**config.mk**
```make
export PLATFORM = ihp-sg13g2
export DESIGN_NAME = piso_serial_tx
export DESIGN_NICKNAME = d
export VERILOG_FILES = /design/src/rtl/serial_pkg.sv /design/src/rtl/bit_timer.sv /design/src/rtl/piso_serial_tx.sv
export SDC_FILE = /design/constraint.sdc
export NUM_CORES = 1
export LEC_CHECK = 0
export BUFFER_PORTS_ARGS = -buffer_cell sg13g2_buf_1
export CAP_MARGIN = 10
export CORE_AREA = 17 17 80 83
export CTS_BUF_LIST = sg13g2_buf_8
export CTS_CLUSTER_SIZE = 7
export DETAILED_ROUTE_END_ITERATION = 16
export DIE_AREA = 0 0 97 100
export GPL_TIMING_DRIVEN = 0
export HOLD_SLACK_MARGIN = 0.05
export PLACE_DENSITY = 0.56
export SLEW_MARGIN = 20
export SYNTH_ARGS = -nofsm -noshare
export SYNTH_HDL_FRONTEND = slang
export SYNTH_SLANG_ARGS = --single-unit
```
**constraint.sdc**
```tcl
create_clock -name i_clk -period 1.35 [get_ports i_clk]
set_input_delay 0.0675 -clock i_clk [delete_from_list [all_inputs] [get_ports i_clk]]
set_output_delay 0.0675 -clock i_clk [all_outputs]
set_load 0.03 [all_outputs]
```
**src/rtl/serial_pkg.sv**
```systemverilog
// Shared definitions for the lab serial link: transmitter FSM states and line levels.
// The matching receiver imports this same package.
`timescale 1ns/1ps
package serial_pkg;

    typedef enum logic [1:0] {
        S_IDLE  = 2'd0,
        S_START = 2'd1,
        S_DATA  = 2'd2,
        S_STOP  = 2'd3
    } tx_state_t;

    localparam logic LINE_IDLE = 1'b1;
    localparam logic START_BIT = 1'b0;
    localparam logic STOP_BIT  = 1'b1;

endpackage

```
**src/rtl/bit_timer.sv**
```systemverilog
// Bit period timer: o_tick marks the last cycle of every CLKS_PER_BIT-cycle period.
// Holding i_clear keeps the count at zero, so a period begins on the cycle after release.
`timescale 1ns/1ps
module bit_timer #(
    parameter int CLKS_PER_BIT = 4
) (
    input  logic i_clk,
    input  logic i_rst,
    input  logic i_clear,
    output logic o_tick
);

    localparam int CW = (CLKS_PER_BIT > 1) ? $clog2(CLKS_PER_BIT) : 1;
    localparam logic [CW-1:0] LAST_CNT = CW'(CLKS_PER_BIT - 1);

    logic [CW-1:0] cnt;

    // With CLKS_PER_BIT=1 LAST_CNT is zero, so every cycle ticks.
    assign o_tick = (cnt == LAST_CNT);

    always_ff @(posedge i_clk) begin
        if (i_rst || i_clear) begin
            cnt <= '0;
        end else if (o_tick) begin
            cnt <= '0;
        end else begin
            cnt <= cnt + CW'(1);
        end
    end

endmodule

```
**src/rtl/piso_serial_tx.sv**
```systemverilog
// Parallel-in/serial-out frame transmitter: start bit, DATA_WIDTH data bits LSB first,
// stop bit, each bit held CLKS_PER_BIT cycles on a registered, idle-high line.
`timescale 1ns/1ps
module piso_serial_tx
    import serial_pkg::*;
#(
    parameter int DATA_WIDTH   = 8,
    parameter int CLKS_PER_BIT = 4
) (
    input  logic                  i_clk,
    input  logic                  i_rst,
    input  logic                  i_valid,
    input  logic [DATA_WIDTH-1:0] i_data,
    output logic                  o_ready,
    output logic                  o_tx,
    output logic                  o_busy,
    output logic                  o_done
);

    localparam int IW = $clog2(DATA_WIDTH);
    localparam logic [IW-1:0] LAST_BIT = IW'(DATA_WIDTH - 1);

    tx_state_t             state, state_next;
    logic [DATA_WIDTH-1:0] shreg, shreg_next;
    logic [IW-1:0]         bit_idx, bit_idx_next;
    logic                  tx_q, tx_next;
    logic                  tick;

    // Timer is held cleared while idle so the start bit always gets a full period.
    bit_timer #(
        .CLKS_PER_BIT(CLKS_PER_BIT)
    ) u_bit_timer (
        .i_clk  (i_clk),
        .i_rst  (i_rst),
        .i_clear(state == S_IDLE),
        .o_tick (tick)
    );

    // Handshake: a word transfers on a rising edge where i_valid && o_ready; o_ready is
    // high only in IDLE, and i_valid/i_data are ignored in every other state.
    assign o_ready = (state == S_IDLE);
    assign o_busy  = (state != S_IDLE);
    assign o_done  = (state == S_STOP) && tick;
    assign o_tx    = tx_q;

    always_comb begin
        state_next   = state;
        shreg_next   = shreg;
        bit_idx_next = bit_idx;
        tx_next      = LINE_IDLE;

        case (state)
            S_IDLE: begin
                if (i_valid) begin
                    state_next   = S_START;
                    shreg_next   = i_data;
                    bit_idx_next = '0;
                end
            end
            S_START: begin
                if (tick) begin
                    state_next   = S_DATA;
                    bit_idx_next = '0;
                end
            end
            S_DATA: begin
                if (tick) begin
                    if (bit_idx == LAST_BIT) begin
                        state_next = S_STOP;
                    end else begin
                        shreg_next   = shreg >> 1;
                        bit_idx_next = bit_idx + IW'(1);
                    end
                end
            end
            S_STOP: begin
                if (tick) begin
                    state_next = S_IDLE;
                end
            end
            default: state_next = S_IDLE;
        endcase

        // The line register is loaded with the level of the state being entered,
        // so o_tx changes on the same edge as the state.
        case (state_next)
            S_START: tx_next = START_BIT;
            S_DATA:  tx_next = shreg_next[0];
            S_STOP:  tx_next = STOP_BIT;
            default: tx_next = LINE_IDLE;
        endcase
    end

    always_ff @(posedge i_clk) begin
        if (i_rst) begin
            state   <= S_IDLE;
            shreg   <= '0;
            bit_idx <= '0;
            tx_q    <= LINE_IDLE;
        end else begin
            state   <= state_next;
            shreg   <= shreg_next;
            bit_idx <= bit_idx_next;
            tx_q    <= tx_next;
        end
    end

endmodule

```
* Yosys cells after proc, flatten, opt, wreduce, memory -nomap -nowiden *
Cells that the tools add are included.

cells by class
  muxes and demuxes = 16
  $add $sub $neg = 2
  reductions and logical operators = 9
  equality and inequality tests = 11

operator list
  kind                   number
  $mux W8                3
  $pmux W8 S2            1
  $mux W3                4
  $mux W2                5
  $pmux W3 S3            1
  $eq A2 B2 Y1 const B   4
  $ne A2 B2 Y1 const B   4
  $pmux W2 S4            1
  $reduce_and A5 Y1      1
  $eq A2 B1 Y1 const B   2
  $reduce_and A4 Y1      1
  $reduce_bool A2 Y1     2
  $add A3 B1 Y3 const B  1
  $eq A3 B3 Y1 const B   1
  $reduce_bool A3 Y1     1
  $add A2 B1 Y2 const B  1
  $logic_not A2 Y1       1
  $pmux W1 S2            1
  $reduce_or A2 Y1       1
  $logic_and A1 B1 Y1    1
  $logic_or A1 B1 Y1     1

word-level totals
  input bits = 11
  register bits = 16
  output and inout port bits = 4
  logic and storage cells = 44

* Logic depth before layout (Yosys ltp) *
Gate-level depths: netlist (run 1).

  depth in word-level cells = 6
  depth in mapped cells = 6
  gate-level depth less buffers = 5

* Hierarchy *
A second synthesis (run 1) with hierarchy kept.

second synthesis, totals
  cell total of the unflattened synthesis = 88
  area, all modules = 1462.2 sq um

modules (own cells, without submodules)
  module          cells each  instances  area an instance (sq um)  seq. area each (sq um)
  piso_serial_tx  81          1          1308.0                    685.8
  bit_timer       7           1          154.2                     98.0

* Worst setup path before layout (run 1) *
No wires, ideal clock.

  kind = flip-flop to flip-flop
  from = reg state[0]
  to = reg tx_q (netlist: o_tx)
  clock period less this slack = 0.934 ns
  data arrival time = 0.815 ns
  path slack = 0.416 ns
  data required time = 1.231 ns
  path buffers = 0
  setup time = 0.119 ns
  cell stages (with the launch flop) = 6
  cell sequence = dfrbpq_1 -> nor2_2 -> and2_2 -> or3_1 -> nand4_1 -> a21o_1

between the ends
  elaborated cells on any way between the ends = 14
  classes of those cells = eq/ne: 5; mux: 8; reduce/logical: 1

RTL lines
  item                                          RTL line               RTL
  from (decl)                                   piso_serial_tx.sv:23   tx_state_t state, state_next;
  from (signal assigned)                        piso_serial_tx.sv:101  state <= state_next;
  $logic_not A2 Y1 *                            -
  named net o_ready                             piso_serial_tx.sv:14   output logic o_ready,
  $pmux W2 S4                                   piso_serial_tx.sv:52   case (state)
  $eq A2 B2 Y1 or $eq A2 B1 Y1 (tied branches)  piso_serial_tx.sv:86   case (state_next)
  $pmux W1 S2 *                                 piso_serial_tx.sv:86
  to (signal assigned)                          piso_serial_tx.sv:104  tx_q <= tx_next;
  to (decl)                                     piso_serial_tx.sv:26   logic tx_q, tx_next;

The timed path passes the listed nets; every way through them passes the cells marked *.
A chain may end at the register's enable or synchronous reset.

* Final worst setup path (run 1) *
  from = reg state[0]
  to = reg bit_idx[2]

between the ends
  longest elaborated chain between the ends = 3
  elaborated cells on any way between the ends = 10
  classes of those cells = eq/ne: 6; mux: 1; reduce/logical: 3

ends and longest elaborated chain
  item                                                                 RTL line               RTL
  $eq A2 B1 Y1, or another cell as far along                           piso_serial_tx.sv:52
  $ne A2 B2 Y1 (no source line) or $reduce_bool A3 Y1 (tied branches)  -
  $reduce_and A5 Y1 (no source line)                                   -
  to (signal assigned)                                                 piso_serial_tx.sv:103  bit_idx <= bit_idx_next;
  to (decl)                                                            piso_serial_tx.sv:25   logic [IW-1:0] bit_idx, bit_idx_next;

Parallel ways exist; a longest one is shown, timed or not.

==> results.md, run 1 <==
* Ports at 15
* Synth Instances at 83
* Synthesis-stage register bit count at 16
* Global-route wire length before repair at just under 4000 um
* TritonRoute pass-1 iters at 4
* Wire per inst at 19.5 um
* Placed Instance Area at roughly 1700 sq um
* Port Buf Inserts at 14
* HPWL after detailed placement at around 1900 um
* Setup Viol. Count Final at 0
* WP buf/inv at 3
* CORE AREA at ~3800 sq um
* Syn-to-layout area delta at 25.1%
* Tmin final at between 1000 and 1500 ps
* Largest net degree at the start of global routing at 9
* Clock Skew at 0.796 ps
* Crit-path leading delay family: simple AND/OR/NAND/NOR gates
* Vias at a little over 600
* Leakage at roughly 130 nW
* WL Metal4 at ~8 um
* Worst Path Arrival at around 1200 ps
* Starting density of the core at a little under two fifths
* Setup crit start: state[0]
* Status: completed
* Top cells by area, synth: dfrbpq_1, a21oi_1, a22oi_1
* Metal3 Wirelength at 976 um
* Mean area per synthesized cell at 17.3 sq um
* Origin of the critical flop-to-flop path: state[0]
* Measured slew at the worst slew-check pin at slightly below 200 ps
* Final non-filler cell area at approximately 1800 sq um
* CTS tree: built
* Placed insts at about 120
* Global placer's final weighted congestion at roughly 0.46
* Vias per inst at approximately 5.1
* Die height at roughly 100 um
* CP Cell Sequence: nand2b_2 -> nor3_2 -> buf_8 -> buf_1 -> nor2_2 -> buf_2 -> a21oi_1 -> nor3_1
* Clock tree buffer depth at 2
* Layout net count at 134
* Crit Reg-Reg Endpoint: bit_idx[2]
* Top-area cell type share of the netlist area at between 50 and 60%
* Root buffer cell: buf_8
* Gr usage total at ~4%
* F_max at a little over 800 MHz
* Worst Path Max Fanout at 8
* Ant. Diodes at 0
* Period utilisation layout at 90.0%
* Critical path capture point type: flip-flop
* # rows at 16
* Setup WS post-layout at between 100 and 150 ps
* CP max stage delay at ~200 ps
* R2R depth at 8
* Kind of critical path: flip-flop to flip-flop
* Crit path max-delay cell type: dfrbpq_1
* Max-fanout violation count at 0
* Metal2 wire length at between 1000 and 1500 um
* Vias in the first global route at ~690
* VDD IR-drop max at between 0.002 and 0.0025 V
* Crit start category: flip-flop
* Final non-filler cell total at approximately 120
* Setup slack, reg-to-reg at 140 ps
* Register area share after synthesis at between 50% and 60%
* Die W at ~97 um
* CTS H-tree depth at 2
* Slew Viols, Final at 0
* Gr ovfl total at 0
* # fillers at ~230
* Synth area leader: dfrbpq_1
* Hold_buf cts at 0
* Worst skew pair latency at approximately 140 ps
* Initial antenna violation count at 0
* Die Area at 9700 sq um
* Cts bufs inserted at 5
* Power Dens Cells at between 600 and 700 nW/um^2
* Syn. warnings at 1
* Total Neg Setup Slack at 0 ps
* CTS clk-pin slew, worst paths at about 20 ps
* CP Depth at 8
* Final Hold Fails at 0
* Util after Layout at a little under half
* Post-Syn Area at roughly 1400 sq um
* Dpl ws at roughly 77 ps
* Hold WC Path Type: primary input to flip-flop
* Tapcell count at 0
* Residual DRC count at 0
* Most frequent cells in the layout: buf_1, dfrbpq_1, tiehi
* RSZ-0062 raised after global routing: false
* DRT iter0 DRCs at 18
* Num Clock Sinks at 16
* MaxCap Viol Count at 0
* Antenna viol nets, final at 0
* Number of distinct library cells after synthesis at 26
* Slew HR at between 90% and 100%
* CP Capture Point: bit_idx[2]
* CP required at about 1400 ps
* Total wire length at ~2400 um
* Commonest non-fill, non-tap cell in the layout: buf_1
* Share of layout cells above drive strength 1 at between 10 and 15%
power breakdown:
group / total (mW) / internal, mW / switching, mW
Combinational: 0.0667 / 0.0264 / 0.0402
Clock: 0.396 / 0.272 / 0.125
Sequential: 0.675 / 0.667 / 0.00788
logic make-up after synthesis:
logic type,count (synthesis),share of synthesized area [%]
compound gates,24,16.7
simple gates,32,21.0
flops,16,54.7
other cells,1,0.506
xor+xnor,2,2.03
buf+inv,8,5.06
tightest hold or removal path, delay by kind of cell:
family / cells / cell delay [ps]
compound gates: 1 / 60
buf+inv: 1 / 50
simple gates: 1 / 30
cells in the mapped netlist:
master and count:
a21o_1 1, a21oi_1 13, a221oi_1 1, a22oi_1 7
and2_1 1, and2_2 1, and3_1 1, buf_1 1
buf_4 1, buf_8 1, dfrbpq_1 16, inv_1 5
nand2_1 7, nand2_2 1, nand2b_1 3, nand2b_2 1
nand3_1 2, nand4_1 1, nor2_1 4, nor2_2 3
nor3_1 5, nor3_2 1, o21ai_1 2, or3_1 1
tiehi 1, xnor2_1 2
routing by layer:
layer | vias up | GRT usage (%) | part of all wire [%]
Metal5 | - | 0 | 0
Metal4 | 0 | 0 | 0.34
Metal3 | 2 | 6.00 | 41
Metal2 | 254 | 10.8 | 58
Metal1 | 363 | - | -
final cells by class:
class                           count  area (sq um)  share of cell area (%)
Inverter                            5          27.2                    1.52
Sequential cell                    16           784                    43.7
Timing Repair Buffer               18           132                    7.39
Tie cell                           16           116                    6.48
Clock buffer                        5           118                    6.58
Buffer                              3          45.4                    2.53
Multi-Input combinational cell     58           570                    31.8
worst min path at each step:
stage                     startpoint  endpoint  cells after the start
after detailed placement   i_data[7]  shreg[7]                      3
final                      i_data[7]  shreg[7]                      3
after global placement     i_data[7]  shreg[7]                      3
after floorplan                i_rst  shreg[6]                      1
after global routing       i_data[7]  shreg[7]                      3
after CTS                  i_data[7]  shreg[7]                      3
repair_timing:
action	4_1_cts	5_1_grt
setup buffers	0	0
gates resized for setup	0	1
endpoints found under the setup margin	0	8
through the flow:
stage,power (mW),hold slack (ps)
floorplan,0.722,120
global placement,0.742,248
detailed placement,0.746,259
CTS,1.15,113
global route,1.18,115
finish,1.14,115
registers in the layout, indices dropped and copies added (netlist names):
name             cells
shreg                8
bit_idx              3
state                2
u_bit_timer.cnt      2
o_tx                 1
(Power assumes the default switching activity.)
==> inputs of run 2 (changes only) <==
BUFFER_PORTS_ARGS = -buffer_cell sg13g2_buf_4   (was -buffer_cell sg13g2_buf_1)
SETUP_SLACK_MARGIN = 0.5   (was not set)
==> run 2 against run 1 <==
- register-to-register slack better by 260 ps
- via count up 18%
- non-clock buffer count up 13
- critical path depth down 3
- die area unchanged
- combinational power up 45%
- critical endpoint is now o_tx
- clock skew up 0.62 ps
==> results.md, run 2 (synthesis results as in run 1) <==
* Total Neg Setup Slack at 0 ps (unchanged)
* Clock tree buffer depth at 2 (unchanged)
* Share of layout cells above drive strength 1 at 39.6% (+27 points)
* Initial antenna violation count at 0 (unchanged)
* Worst Path Arrival at 970 ps (-260 ps)
* Placed Instance Area at 1770 sq um (+6.1%)
* Largest Register: shreg
* Num Clock Sinks at 16 (unchanged)
* CTS tree: built
* Vias at 729 (+18%)
* Worst skew pair latency at 140 ps (about the same)
* Tapcell count at 0 (unchanged)
* # rows at 16 (unchanged)
* Die W at 97 um (unchanged)
* Gr usage total at 4.06% (+0.045 points)
* MaxCap Viol Count at 0 (unchanged)
* Leakage at 118 nW (-9.2%)
* Root buffer cell: buf_8
* Ports at 15 (unchanged)
* Slew HR at 91.9% (-0.34 points)
* Most frequent cells in the layout: tiehi, buf_4, buf_1
* Wire per inst at 18.8 um (-3.4%)
* F_max at 1050 MHz (+27%)
* Hold WC Path Type: primary input to flip-flop
* TritonRoute pass-1 iters at 4 (unchanged)
* RSZ-0062 raised after global routing: true
* Total wire length at 2520 um (+7.0%)
* Setup Viol. Count Final at 0 (unchanged)
* Tmin final at 953 ps (-262 ps)
* Kind of critical path: flip-flop to flip-flop
* Vias in the first global route at 704 (+2.5%)
* DRT iter0 DRCs at 25 (+7)
* Syn-to-layout area delta at 50.0%
* Final non-filler cell area at 2150 sq um (+20%)
* Vias per inst at 5.44 (+6.3%)
* CORE AREA at 3770 sq um (unchanged)
* Gr ovfl total at 0 (unchanged)
* Setup crit start: state[0]
* Final non-filler cell total at 134 (+11%)
* Crit start category: flip-flop
* Layout net count at 147 (+9.7%)
* CTS H-tree depth at 2 (unchanged)
* Starting density of the core at 38.0% (unchanged)
* Global placer's final weighted congestion at 0.459 (about the same)
* Cts bufs inserted at 5 (unchanged)
* Status: completed
* Antenna viol nets, final at 0 (unchanged)
* Global-route wire length before repair at 4060 um (+2.5%)
* Hold_buf cts at 0 (unchanged)
* Max reg flops at 8 (unchanged)
* Final Hold Fails at 0 (unchanged)
* Dpl ws at 254 ps (+177 ps)
* Critical path capture point type: flip-flop
* Largest regs: shreg (8), bit_idx (3)
* CP required at 1370 ps (about the same)
* Ant. Diodes at 0 (unchanged)
* Hold Path Origin: i_rst
* Clock Skew at 1.41 ps (+0.619 ps)
* Worst Path Max Fanout at 4 (-4)
* Power Dens Cells at 545 nW/um^2 (-14%)
* Die Area at 9700 sq um (unchanged)
* Residual DRC count at 0 (unchanged)
* CTS clk-pin slew, worst paths at 20 ps (about the same)
* Placed insts at 116 (unchanged)
* HPWL after detailed placement at 1860 um (-0.93%)
* Setup WS post-layout at 397 ps (+262 ps)
* VDD IR-drop max at 0.00783 V (+250%)
* Largest net degree at the start of global routing at 9 (unchanged)
* Max-fanout violation count at 0 (unchanged)
* Period utilisation layout at 70.6% (-19 points)
* Die height at 100 um (unchanged)
* Slew Viols, Final at 0 (unchanged)
* Measured slew at the worst slew-check pin at 202 ps (+8.49 ps)
* Commonest non-fill, non-tap cell in the layout: tiehi
* Port Buf Inserts at 14 (unchanged)
* Origin of the critical flop-to-flop path: state[0]
[run 2: cell types whose count changed in the layout (fill, tap and decap cells not counted), moves of 2 or more]
cell,previous run,this run
buf_4,1,15
a21oi_1,13,7
a21oi_2,0,6
dfrbpq_1,16,10
dfrbpq_2,0,6
nand2_1,7,2
nand2_2,1,6
buf_1,18,15
nor3_1,5,2
nor3_2,1,4
buf_8,6,8
[run 2: stage by stage]
stage | power (mW) | hold slack [ps] | util, %
floorplan | 0.722 | 120 | -
global placement | 0.757 | 227 | 46.3
detailed placement | 0.761 | 230 | 47.0
CTS | 1.18 | 82.9 | 53.5
global route | 1.21 | 98.1 | 57.0
finish | 1.17 | 91.8 | 57.0
[run 2: path summary, 6_finish.rpt]
path                             end  slack (ps)  cells after the start
hold / removal              shreg[6]          90                      2
hold reg to reg   u_bit_timer.cnt[0]         290                      1
setup reg to reg                o_tx         400                      5
setup / recovery                o_tx         400                      5
[run 2: final cells by class]
cell class	instances	area, sq um
buffer	3	45.4
inverter	5	27.2
tie	16	116
fill	201	1620
sequential	16	795
clock buffer	5	118
multi-input combinational	58	651
timing repair buffer	31	397
[run 2: timing repair]
| action | 4_1_cts | 5_1_grt |
|---|---|---|
| pin swaps | 16 | 14 |
| setup buffers | 6 | 7 |
| gates resized for setup | 15 | 17 |
| cloned | 0 | 0 |
| endpoints found under the hold margin | 0 | 0 |
| setup endpoints to repair | 12 | 13 |
[run 2: power breakdown]
group	total, mW	switching, mW	internal [mW]
sequential	0.677	0.00882	0.669
combinational	0.0965	0.0470	0.0495
clock	0.399	0.127	0.272
[run 2: worst max-delay path, cell delays in order, from the launching register on]
cell      delay, ps
dfrbpq_2        200
nand2b_2        110
nor2_2           50
a221oi_1        200
nand4_1         130
a21o_1          140
[run 2: routing by layer]
metal / part of all wire (%) / track usage (%) / up-vias / routed length (um)
Metal5: 0 / 0 / - / 0
Metal2: 51 / 10.0 / 307 / 1290
Metal4: 5.4 / 0 / 0 / 137
Metal1: - / - / 395 / -
Metal3: 43 / 6.68 / 27 / 1100
